--- src/rtl/timebase_prog_if.sv ---
// Control and status bundle of the programmable timebase: controller drives
// enable/clear/divisor/tap setup, the timebase returns its counter and strobes.
interface timebase_prog_if #(
    parameter int WIDTH = 26,
    parameter int NTAPS = 6,
    parameter int PRE_W = 8,
    parameter int SEL_W = $clog2(WIDTH)
);
    logic                   en;
    logic                   clr;
    logic [PRE_W-1:0]       div;
    logic [NTAPS*SEL_W-1:0] tap_sel;
    logic [NTAPS-1:0]       tap_mode;
    logic [WIDTH-1:0]       ticks;
    logic                   tick_stb;
    logic                   wrap_stb;
    logic [NTAPS-1:0]       taps;

    modport master (
        output en, clr, div, tap_sel, tap_mode,
        input  ticks, tick_stb, wrap_stb, taps
    );

    modport slave (
        input  en, clr, div, tap_sel, tap_mode,
        output ticks, tick_stb, wrap_stb, taps
    );
endinterface

--- src/rtl/timebase_prog.sv ---
// Free-running prescaled tick counter with per-channel programmable edge strobes
// on any counter bit; shared timebase for blink, debounce and polling logic.
module timebase_prog #(
    parameter int WIDTH = 26,
    parameter int NTAPS = 6,
    parameter int PRE_W = 8
) (
    input  logic           clk,
    input  logic           rst_n,
    timebase_prog_if.slave bus
);
    localparam int SEL_W  = $clog2(WIDTH);
    localparam int TPAD_W = 1 << SEL_W;
    localparam logic [SEL_W:0] WIDTH_L = (SEL_W + 1)'(WIDTH);

    logic [PRE_W-1:0]             pre_q, pre_d;
    logic [WIDTH-1:0]             ticks_q, ticks_d;
    logic                         tick_stb_q, tick_stb_d;
    logic                         wrap_stb_q, wrap_stb_d;
    logic [NTAPS-1:0]             prev_q, prev_d;
    logic [NTAPS-1:0]             taps_q, taps_d;
    logic [NTAPS-1:0][SEL_W-1:0]  sel_q, sel_d;
    logic [TPAD_W-1:0]            ticks_pad;
    logic                         inc;

    // pre above div (divisor lowered mid-count) counts as a match so it never runs away
    assign inc       = bus.en & ~bus.clr & (pre_q >= bus.div);
    assign ticks_pad = TPAD_W'(ticks_q);

    always_comb begin
        pre_d   = pre_q;
        ticks_d = ticks_q;
        if (bus.clr) begin
            pre_d   = '0;
            ticks_d = '0;
        end else if (bus.en) begin
            if (inc) begin
                pre_d   = '0;
                ticks_d = ticks_q + WIDTH'(1);
            end else begin
                pre_d   = pre_q + PRE_W'(1);
            end
        end
        tick_stb_d = inc;
        wrap_stb_d = inc & (&ticks_q);
    end

    for (genvar k = 0; k < NTAPS; k++) begin : g_tap
        logic [SEL_W-1:0] b;
        logic             in_range;
        logic             bit_v;

        assign b        = bus.tap_sel[k*SEL_W +: SEL_W];
        assign in_range = {1'b0, b} < WIDTH_L;
        assign bit_v    = ticks_pad[b] & in_range;
        assign sel_d[k] = b;
        assign prev_d[k] = bit_v & ~bus.clr;
        // a freshly changed select has stale history, so its first evaluation is masked
        assign taps_d[k] = ~bus.clr & in_range & (b == sel_q[k]) &
                           (bit_v ^ prev_q[k]) & (bus.tap_mode[k] | bit_v);
    end

    always_ff @(posedge clk or negedge rst_n) begin
        if (!rst_n) begin
            pre_q      <= '0;
            ticks_q    <= '0;
            tick_stb_q <= 1'b0;
            wrap_stb_q <= 1'b0;
            prev_q     <= '0;
            taps_q     <= '0;
            sel_q      <= '0;
        end else begin
            pre_q      <= pre_d;
            ticks_q    <= ticks_d;
            tick_stb_q <= tick_stb_d;
            wrap_stb_q <= wrap_stb_d;
            prev_q     <= prev_d;
            taps_q     <= taps_d;
            sel_q      <= sel_d;
        end
    end

    assign bus.ticks    = ticks_q;
    assign bus.tick_stb = tick_stb_q;
    assign bus.wrap_stb = wrap_stb_q;
    assign bus.taps     = taps_q;
endmodule

--- src/flat_wrapper.sv ---
// flat-port wrapper written by rule: the top's interface ports become plain ports
module timebase_prog_flat 
#(
    parameter int WIDTH = 26,
    parameter int NTAPS = 6,
    parameter int PRE_W = 8
)
  (clk, rst_n, bus_en, bus_clr, bus_div, bus_tap_sel, bus_tap_mode, bus_ticks, bus_tick_stb, bus_wrap_stb, bus_taps);
  timebase_prog_if #(.WIDTH(WIDTH), .NTAPS(NTAPS), .PRE_W(PRE_W)) bus_i ();
  input  logic clk;
  input  logic rst_n;
  input wire logic [$bits(bus_i.en)-1:0] bus_en;
  input wire logic [$bits(bus_i.clr)-1:0] bus_clr;
  input wire logic [$bits(bus_i.div)-1:0] bus_div;
  input wire logic [$bits(bus_i.tap_sel)-1:0] bus_tap_sel;
  input wire logic [$bits(bus_i.tap_mode)-1:0] bus_tap_mode;
  output wire logic [$bits(bus_i.ticks)-1:0] bus_ticks;
  output wire logic [$bits(bus_i.tick_stb)-1:0] bus_tick_stb;
  output wire logic [$bits(bus_i.wrap_stb)-1:0] bus_wrap_stb;
  output wire logic [$bits(bus_i.taps)-1:0] bus_taps;
  assign bus_i.en = bus_en;
  assign bus_i.clr = bus_clr;
  assign bus_i.div = bus_div;
  assign bus_i.tap_sel = bus_tap_sel;
  assign bus_i.tap_mode = bus_tap_mode;
  assign bus_ticks = bus_i.ticks;
  assign bus_tick_stb = bus_i.tick_stb;
  assign bus_wrap_stb = bus_i.wrap_stb;
  assign bus_taps = bus_i.taps;
  timebase_prog #(.WIDTH(WIDTH), .NTAPS(NTAPS), .PRE_W(PRE_W)) u_core (.clk(clk), .rst_n(rst_n), .bus(bus_i));
endmodule
--- config.mk ---
export PLATFORM = ihp-sg13g2
export DESIGN_NAME = timebase_prog_flat
export DESIGN_NICKNAME = d
export VERILOG_FILES = /design/src/rtl/timebase_prog_if.sv /design/src/rtl/timebase_prog.sv /design/src/flat_wrapper.sv
export SDC_FILE = /design/constraint.sdc
export NUM_CORES = 1
export LEC_CHECK = 0
export BUFFER_PORTS_ARGS = -buffer_cell sg13g2_buf_2
export CAP_MARGIN = 20
export CORE_AREA = 20 20 215 170
export DETAILED_ROUTE_END_ITERATION = 7
export DIE_AREA = 0 0 235 190
export GPL_ROUTABILITY_DRIVEN = 0
export PLACE_DENSITY = 0.6
export SETUP_SLACK_MARGIN = 0.02
export SLEW_MARGIN = 40
export SYNTH_ARGS = -nofsm -noshare
export SYNTH_HDL_FRONTEND = slang
export SYNTH_SLANG_ARGS = --single-unit
--- constraint.sdc ---
create_clock -name clk -period 2.85 [get_ports clk]
set_input_delay 0.285 -clock clk [delete_from_list [all_inputs] [get_ports clk]]
set_output_delay 0.285 -clock clk [all_outputs]
set_load 0.01 [all_outputs]
==> results.json, run 1 <==
{
  "grt_max_degree": 17,
  "r2r_slack_ns": 1.04,
  "final_nets": 760,
  "path_clk_slew_ns": 0.03,
  "crit_fanout": 8,
  "grt_pass1_vias": 4849,
  "yosysTopAreaCell": "dfrbpq_1",
  "cts_buffer_depth": 2,
  "wl_metal4_um": 669,
  "synthesis.area_um2": 9830,
  "ys_top_cells_by_count": "dfrbpq_1 (78), mux2_1 (54), a21oi_1 (47)",
  "r2r-end": "u_core.bus.ticks[24]",
  "dp_hpwl_mm": 17.17,
  "grtUsageTotal_pct": 6.590,
  "vias": 4722,
  "clock.fmax_mhz": 553.3,
  "syn_inst": 612,
  "cts_sinks": 78,
  "drtPass1Iterations": 4,
  "drt-initial-drc-count": 259,
  "p_switching_mw": 0.4788,
  "syn_avg_cell_area_um2": 16.06,
  "die-area_um2": 44650,
  "placeableCoreArea_um2": 27920,
  "fanout_violations": 1,
  "rsz0062_at_grt": "no",
  "min_path_cells": 1,
  "antenna_left": 0,
  "worstPathRequired_ns": 3.02,
  "status": "complete, but fails checks",
  "final_hold_viol_count": 0,
  "htreeDepth": 4,
  "finalSetupTns_ns": 0,
  "cpPeakStageDelay_ns": 0.30,
  "holdCritPathClass": "primary input to flip-flop",
  "cp.arrival_ns": 1.98,
  "cts_tree": "done",
  "hp-start": "bus_tap_sel[7]",
  "placed_area_um2": 10350,
  "worst_pin_slew_ns": 0.3534,
  "stdcell_area_um2": 11110,
  "cts_buffers": 17,
  "antenna_found_initial": 0,
  "dp_slack_ns": 1.040,
  "p_int_mw": 2.436,
  "route.layer.metal2.wl_mm": 11.05,
  "die_x_um": 235,
  "slew_headroom_pct": 85.91,
  "peakVddDrop_mv": 3.171,
  "min_period_ns": 1.807,
  "cts_setup_buffers": 0,
  "setup_violations": 0,
  "maxSlewViolCount": 0,
  "wl_per_cell_um": 30.96,
  "crit_buf_inv": 1,
  "swShare_pct": 16.42,
  "synth_cell_types": 34,
  "num_io_pins": 82,
  "fin_ws_ns": 1.043,
  "initial_core_util_pct": 35.20,
  "combPwrFrac_pct": 6.8,
  "gr-total-overflow": 0,
  "vias_per_cell": 6.632,
  "finalCritPeriodShare_pct": 63.41,
  "routed.top_layer": "Metal5",
  "drv_cap": 0,
  "final_util_pct": 39.80,
  "ys_ff_latch": 78,
  "r2r_start": "u_core.bus.ticks[0]",
  "cp_cell_sequence": "nand4_1 -> nor3_2 -> nand3_1 -> buf_1 -> nor4_2 -> a21o_1 -> a21oi_1",
  "tapCellCount": 0,
  "drive_above_1_share_pct": 14.89,
  "worst_hold_slack_ns": 0.08472,
  "post_cts_resized": 0,
  "row_count": 38,
  "yosys-top-cells-area": "dfrbpq_1 (39%), mux2_1 (10%), mux4_1 (4.7%)",
  "num-fill-cells": 1726,
  "die_h_um": 190,
  "p_seq_share_pct": 51.7,
  "leakage_nw": 1114,
  "syn-num-nets": 660,
  "cts-root-buf": "buf_8",
  "cp-start-kind": "flip-flop",
  "wl_metal3_mm": 10.27,
  "fin_skew_ns": 0.008650,
  "synth-main-ff-cell": "dfrbpq_1",
  "violations": "fanout limit",
  "whs_endpoint": "u_core.sel_q[7]",
  "p_clk_share_pct": 41.5,
  "drc": 0,
  "ctsHoldBuffers": 0,
  "drt_wl_total_mm": 22.05,
  "cp_slowest_cell": "nand3_1",
  "diodes": 0,
  "post-synth-top-count-cell": "dfrbpq_1",
  "port_buffers": 81,
  "p_per_area_nw_per_um2": 262.4,
  "synth_top_area_share_pct": 38.87,
  "area_delta_synth_final_pct": 13.05,
  "ys_warn_count": 1,
  "cp_top_family": "simple AND/OR/NAND/NOR gates",
  "critical_path_class": "flip-flop to flip-flop",
  "clock_latency_ns": 0.30,
  "grt_pass1_wl_mm": 33.85,
  "end_kind": "flip-flop",
  "yosysSeqAreaShare_pct": 38.87,
  "r2r_cells": 7
}
worst register-to-register path, stage by stage, from the launching register on:
cell      delay (ns)
dfrbpq_1        0.28
nand4_1         0.24
nor3_2          0.24
nand3_1         0.30
buf_1           0.23
nor4_2          0.18
a21o_1          0.16
a21oi_1         0.05
placed cells by master (no fill, tap or decap), types with 11 or more instances in the layout:
cell,count
nand4_1,11
buf_16,16
mux4_1,12
nor2b_1,26
nand2b_1,13
nand3_1,39
o21ai_1,24
dfrbpq_1,78
nor2_1,39
a21oi_1,47
mux2_1,54
buf_1,70
nor3_1,16
a22oi_1,18
inv_1,40
nand2_1,18
nor4_1,15
xnor2_1,21
buf_2,81
a21o_1,30
power by group through the flow:
stage | logic [mW] | registers (mW) | clock network, mW
finish | 0.199 | 1.51 | 1.21
global route | 0.217 | 1.51 | 1.28
CTS | 0.199 | 1.51 | 1.23
detailed placement | 0.199 | 1.52 | 0
global placement | 0.193 | 1.52 | 0
floorplan | 0.135 | 1.52 | 0
final cells by class:
| type | instances | area [um^2] | area share (%) |
|---|---|---|---|
| inverter | 40 | 221.4 | 1.992 |
| multi-input combinational | 424 | 5068 | 45.60 |
| clock buffer | 17 | 749.3 | 6.743 |
| timing repair buffer | 151 | 1243 | 11.18 |
| clock inverter | 2 | 10.89 | 0.09796 |
| sequential | 78 | 3821 | 34.38 |
layer usage:
layer	GRT usage (%)	vias up
Metal1	-	2413
Metal2	15.74	2180
Metal3	11.09	125
Metal4	0	4
Metal5	0	-
stage by stage:
step | std cells | total power, mW
finish | 712 | 2.916
floorplan | 612 | 1.653
global placement | 693 | 1.711
global route | 712 | 3.000
CTS | 712 | 2.940
detailed placement | 693 | 1.718
state kept, by name, summed over array words and instances, names as in the netlist:
| name | cells |
|---|---|
| u_core.bus.taps | 6 |
| u_core.pre_q | 8 |
| u_core.bus.wrap_stb | 1 |
| u_core.prev_q | 6 |
| u_core.bus.ticks | 26 |
| u_core.bus.tick_stb | 1 |
| u_core.sel_q | 30 |
kinds of logic (layout without fill, tap and decap cells):
family | count (synthesis) | count (layout) | share of synthesized area, %
DFF | 78 | 78 | 38.87
xor gates and xnor gates | 27 | 27 | 3.987
AOI/OAI and AO/OA | 127 | 127 | 13.60
and+or+nand+nor | 204 | 204 | 19.34
buffers and inverters | 110 | 210 | 9.580
muxes | 66 | 66 | 14.62
how the worst max path moves through the flow:
stage / slack [ns] / start / to / cells after the start
final: 1.04 / u_core.bus.ticks[0] / u_core.bus.ticks[24] / 7
after global routing: 0.85 / u_core.bus.ticks[0] / u_core.bus.ticks[25] / 7
after CTS: 1.05 / u_core.bus.ticks[1] / u_core.bus.ticks[25] / 7
after detailed placement: 1.04 / bus_div[7] / u_core.bus.ticks[6] / 9
after global placement: 1.09 / bus_div[7] / u_core.bus.ticks[6] / 9
after floorplan: 1.40 / bus_tap_sel[6] / u_core.bus.taps[1] / 8
Power figures use the tool's default switching activity.
==> run 2: changes to the inputs <==
--- a/config.mk
+++ b/config.mk
@@ -11,7 +11,7 @@
 export DETAILED_ROUTE_END_ITERATION = 7
 export DIE_AREA = 0 0 235 190
 export GPL_ROUTABILITY_DRIVEN = 0
-export PLACE_DENSITY = 0.6
+export PLACE_DENSITY = 0.62
 export SETUP_SLACK_MARGIN = 0.02
 export SLEW_MARGIN = 40
 export SYNTH_ARGS = -nofsm -noshare
==> constraint.sdc (replaced) <==
create_clock -name clk -period 1.65 [get_ports clk]
set_input_delay 0.165 -clock clk [delete_from_list [all_inputs] [get_ports clk]]
set_output_delay 0.165 -clock clk [all_outputs]
set_load 0.01 [all_outputs]
==> run 2 against run 1 <==
- routed wire length up 3.8%
- total power is 74% higher
- critical path depth grew 1
- cell count up 3.9%
- critical path type unchanged
- largest power group unchanged
- sequential power up 72%
- via count is 4.7% higher
- global-route usage is 0.25 points higher
- hold slack got worse by 0.068 ns
- utilization increased by 1.4 points
- register-to-register slack got worse by 0.87 ns
- clock skew is 0.0054 ns higher
- highest routed layer is now Metal4
- the flow still finishes with violations (fanout limit)
==> results.json, run 2 (synthesis results as in run 1) <==
{
  "status": "complete, but fails checks",
  "violations": "fanout limit",
  "peakVddDrop_mv": 6.647,
  "wl_metal3_mm": 10.50,
  "p_per_area_nw_per_um2": 441.8,
  "cts_sinks": 78,
  "grtUsageTotal_pct": 6.840,
  "final-seq-area_um2": 3821,
  "cts_buffers": 17,
  "gr-total-overflow": 0,
  "finalCritPeriodShare_pct": 89.24,
  "cp.arrival_ns": 1.64,
  "tapCellCount": 0,
  "cts_tree": "done",
  "routed.top_layer": "Metal4",
  "placeableCoreArea_um2": 27920,
  "hp-start": "bus_tap_sel[7]",
  "place_inst": 706,
  "num-fill-cells": 1709,
  "grt_pass1_wl_mm": 34.90,
  "drtPass1Iterations": 5,
  "fanout_violations": 1,
  "cts_buffer_depth": 2,
  "die-area_um2": 44650,
  "crit_buf_inv": 2,
  "multiInputGateArea_um2": 5068,
  "r2r_start": "u_core.pre_q[0]",
  "crit_fanout": 8,
  "grt_pass1_vias": 4955,
  "min_period_ns": 1.472,
  "area_delta_synth_final_pct": 16.94,
  "dp_hpwl_mm": 17.81,
  "slew_headroom_pct": 87.13,
  "end_kind": "flip-flop",
  "path_depth": 8,
  "vias": 4945,
  "final_cell_mix": "buf_2 (88), dfrbpq_1 (78), buf_1 (73)",
  "wl_metal4_um": 962,
  "antenna_found_initial": 0,
  "die_x_um": 235,
  "drt_wl_total_mm": 22.88,
  "layout_commonest_cell": "buf_2",
  "cp_top_family": "compound AO/OA/AOI/OAI gates",
  "holdCritPathClass": "primary input to flip-flop",
  "finalSetupTns_ns": 0,
  "vias_per_cell": 6.682,
  "initial_core_util_pct": 35.20,
  "critical_path_class": "flip-flop to flip-flop",
  "worstPathRequired_ns": 1.82,
  "htreeDepth": 4,
  "final_hold_viol_count": 0,
  "route.layer.metal2.wl_mm": 11.41,
  "cp_cell_sequence": "nor2b_1 -> a221oi_1 -> a221oi_1 -> o21ai_1 -> buf_1 -> buf_1 -> nand3_1 -> a21oi_1",
  "antenna_left": 0,
  "leakage_nw": 1095,
  "wl_per_cell_um": 30.92,
  "die_h_um": 190,
  "cp-start-kind": "flip-flop",
  "setup_violations": 0,
  "min_path_cells": 1,
  "port_buffers": 81,
  "instances_no_fill": 740,
  "row_count": 38,
  "clock.fmax_mhz": 679.1,
  "diodes": 0,
  "cp-startpoint": "u_core.pre_q[0]",
  "grt_max_degree": 17,
  "cp_slowest_cell": "dfrbpq_1",
  "drv_cap": 0,
  "cpPeakStageDelay_ns": 0.25,
  "cts_setup_buffers": 0,
  "drc": 0,
  "cts-root-buf": "buf_8",
  "r2r_cells": 8,
  "clock_latency_ns": 0.31,
  "path_clk_slew_ns": 0.03,
  "worst_pin_slew_ns": 0.3228,
  "drive_above_1_share_pct": 15.68,
  "num_io_pins": 82,
  "final_nets": 788,
  "drt-initial-drc-count": 291,
  "rsz0062_at_grt": "no",
  "maxSlewViolCount": 0,
  "largest_register_ffs": 30,
  "top_register": "u_core.sel_q",
  "fin_skew_ns": 0.01401
}
==> run 2: layout make-up <==
class,instances,area share [%]
sequential,78,33.24
clock buffer,17,6.518
timing repair buffer,179,14.14
inverter,40,1.926
clock inverter,2,0.09470
multi-input combinational,424,44.08
==> run 2: power breakdown <==
group / internal, mW / total, mW / switching, mW
clock network: 1.45 / 2.10 / 0.649
logic: 0.192 / 0.373 / 0.181
registers: 2.59 / 2.60 / 0.0166
total: 4.23 / 5.08 / 0.847
==> run 2: worst paths after layout <==
path                                             end  slack (ns)
max in group asynchronous        u_core.bus.ticks[6]        0.94
worst max register to register  u_core.bus.ticks[20]        0.18
worst min-delay path                 u_core.sel_q[7]        0.02
worst min register to register    u_core.bus.taps[1]        0.32
worst max-delay path            u_core.bus.ticks[20]        0.18
min in group asynchronous            u_core.pre_q[7]        0.11
==> run 2: per-layer routing <==
| metal | GRT usage (%) | up-vias |
|---|---|---|
| Metal3 | 11.32 | 174 |
| Metal5 | 0 | - |
| Metal4 | 0.01959 | 0 |
| Metal1 | - | 2479 |
| Metal2 | 16.57 | 2292 |
==> run 2: timing repair <==
item	in CTS	in global routing
hold buffers	15	0
gates resized for setup	0	0
endpoints found under the hold margin	15	0
==> run 2: stage by stage <==
| step | power [mW] | hold slack (ns) | instance area, um^2 | worst slack, ns | util (%) |
|---|---|---|---|---|---|
| 2_1_floorplan | 2.854 | 0.1972 | 9830 | 0.3086 | - |
| 3_3_place_gp | 2.962 | 0.2890 | 10490 | 0.1921 | 37.57 |
| 3_5_place_dp | 2.975 | 0.2934 | 10490 | 0.1678 | 37.57 |
| 4_1_cts | 5.106 | 0.006306 | 11500 | 0.1710 | 41.17 |
| 5_1_grt | 5.215 | 0.01978 | 11500 | 0.03962 | 41.17 |
| 6_report | 5.079 | 0.01690 | 11500 | 0.1775 | 41.17 |
==> run 3: changes to the inputs <==
--- a/config.mk
+++ b/config.mk
@@ -11,7 +11,7 @@
 export DETAILED_ROUTE_END_ITERATION = 7
 export DIE_AREA = 0 0 235 190
 export GPL_ROUTABILITY_DRIVEN = 0
-export PLACE_DENSITY = 0.62
+export REMOVE_ABC_BUFFERS = 1
 export SETUP_SLACK_MARGIN = 0.02
 export SLEW_MARGIN = 40
 export SYNTH_ARGS = -nofsm -noshare
==> run 3 against run 2 <==
- the run still ends with fanout limit unresolved
- sequential share of layout area barely moved
- die area did not move
- routed wire length fell by 3.9%
- register-to-register slack barely moved
- maximum frequency fell by 0.20%
- critical endpoint is now u_core.bus.taps[1]
- largest cell class unchanged
- highest routed layer unchanged
==> results.json, run 3 (synthesis results as in run 1) <==
{
  "row_count": 38,
  "placeableCoreArea_um2": 27920,
  "htreeDepth": 4,
  "drtPass1Iterations": 4,
  "layout_commonest_cell": "buf_2",
  "slew_headroom_pct": 87.75,
  "wl_per_cell_um": 29.42,
  "crit_fanout": 7,
  "final_util_pct": 41.20,
  "die_h_um": 190,
  "r2r-end": "u_core.bus.taps[1]",
  "min_period_ns": 1.475,
  "end_kind": "flip-flop",
  "die_x_um": 235,
  "drt-initial-drc-count": 297,
  "drc": 0,
  "violations": "fanout limit",
  "p_seq_share_pct": 51.5,
  "cts-root-buf": "buf_8",
  "top_register": "u_core.sel_q",
  "cts_buffer_depth": 2,
  "maxSlewViolCount": 0,
  "dp_slack_ns": 0.1289,
  "gr-total-overflow": 0,
  "hp-start": "bus_tap_sel[25]",
  "whs_endpoint": "u_core.sel_q[25]",
  "final_cell_mix": "buf_2 (93), buf_1 (80), dfrbpq_1 (78)",
  "port_buffers": 81,
  "cts_buffers": 17,
  "p_int_mw": 4.229,
  "cts_tree": "done",
  "diodes": 0,
  "peakVddDrop_mv": 6.854,
  "num-fill-cells": 1730,
  "antenna_found_initial": 0,
  "holdCritPathClass": "primary input to flip-flop",
  "vias_per_cell": 6.420,
  "area_delta_synth_final_pct": 17.04,
  "setup_violations": 0,
  "stdcell_area_um2": 11510,
  "final_nets": 795,
  "die-area_um2": 44650,
  "cp_slowest_cell": "dfrbpq_1",
  "grt_pass1_vias": 4941,
  "grtUsageTotal_pct": 6.574,
  "post_cts_resized": 0,
  "drv_cap": 0,
  "leakage_nw": 1089,
  "drt_wl_total_mm": 21.98,
  "swShare_pct": 16.30,
  "cpPeakStageDelay_ns": 0.27,
  "p_switching_mw": 0.8237,
  "num_io_pins": 82,
  "rsz0062_at_grt": "no",
  "p_per_area_nw_per_um2": 439.3,
  "finalSetupTns_ns": 0,
  "placed_area_um2": 10540,
  "grt_pass1_wl_mm": 33.60,
  "tapCellCount": 0,
  "grt_max_degree": 17,
  "combPwrFrac_pct": 7.4,
  "drive_above_1_share_pct": 15.93,
  "min_path_cells": 1,
  "worstPathRequired_ns": 1.79,
  "finalCritPeriodShare_pct": 89.42,
  "cts_sinks": 78,
  "cp-start-kind": "flip-flop",
  "initial_core_util_pct": 35.20,
  "status": "complete, but fails checks",
  "fin_ws_ns": 0.1746,
  "p_clk_share_pct": 41.1,
  "cp.arrival_ns": 1.62,
  "largest_register_ffs": 30,
  "critical_path_class": "flip-flop to flip-flop",
  "worst_hold_slack_ns": 0.01981,
  "vias": 4796,
  "r2r_slack_ns": 0.17,
  "worst_pin_slew_ns": 0.3072,
  "r2r_start": "u_core.bus.ticks[18]",
  "r2r_cells": 7,
  "final_hold_viol_count": 0,
  "dp_hpwl_mm": 17.10,
  "cp_cell_sequence": "buf_1 -> mux2_1 -> a22oi_1 -> a22oi_1 -> a221oi_1 -> mux2_1 -> nor4_1",
  "clock_latency_ns": 0.30,
  "fin_skew_ns": 0.005742,
  "path_clk_slew_ns": 0.03,
  "antenna_left": 0,
  "clock.fmax_mhz": 677.8,
  "fanout_violations": 1
}
==> run 3: through the flow <==
step | total power [mW] | cells
floorplan | 2.788 | 542
global placement | 2.973 | 715
detailed placement | 2.978 | 715
CTS | 5.091 | 746
global route | 5.201 | 747
finish | 5.054 | 747
==> run 3: area by class of cell <==
type                    count  area [um^2]  area share [%]
inverters                  40        221.4           1.924
multi-input cells         424         5068           44.05
flip-flops and latches     78         3821           33.21
clock inverters             2        10.89         0.09462
clock buffers              17        749.3           6.513
repair buffers            186         1635           14.21
==> run 3: power by group through the flow <==
stage,Clock (mW),Sequential [mW],Combinational [mW]
after floorplan,0,2.62,0.166
after global placement,0,2.62,0.351
after detailed placement,0,2.62,0.356
after CTS,2.11,2.60,0.375
after global routing,2.19,2.60,0.406
final,2.08,2.60,0.374
==> run 3: repair_timing <==
item / 4_1_cts / 5_1_grt
endpoints found under the hold margin: 12 / 0
setup buffers: 0 / 1
hold buffers: 12 / 0
endpoints found under the setup margin: 0 / 10
==> run 3: worst max-delay path: cells and delay by family (launching register included) <==
| kind | cells | cell delay, ns |
|---|---|---|
| compound gates | 3 | 0.41 |
| mux | 2 | 0.36 |
| simple gates | 1 | 0.13 |
| flops | 1 | 0.27 |
| buf+inv | 1 | 0.16 |
==> run 3: how the worst max path moves through the flow <==
stage,start,to,slack (ns),cells past startpoint
after global routing,u_core.pre_q[2],u_core.bus.ticks[19],0.06,9
after floorplan,bus_div[7],u_core.bus.ticks[10],-0.59,6
after detailed placement,bus_div[7],u_core.bus.ticks[19],0.13,9
after global placement,bus_div[7],u_core.bus.ticks[17],0.14,9
after CTS,u_core.pre_q[2],u_core.bus.ticks[17],0.09,8
final,u_core.bus.ticks[18],u_core.bus.taps[1],0.17,7
==> run 3: metal layers <==
metal	track usage, %	routed length (um)
Metal2	14.93	10840
Metal3	11.56	10630
Metal4	0.1470	509
Metal5	0	0
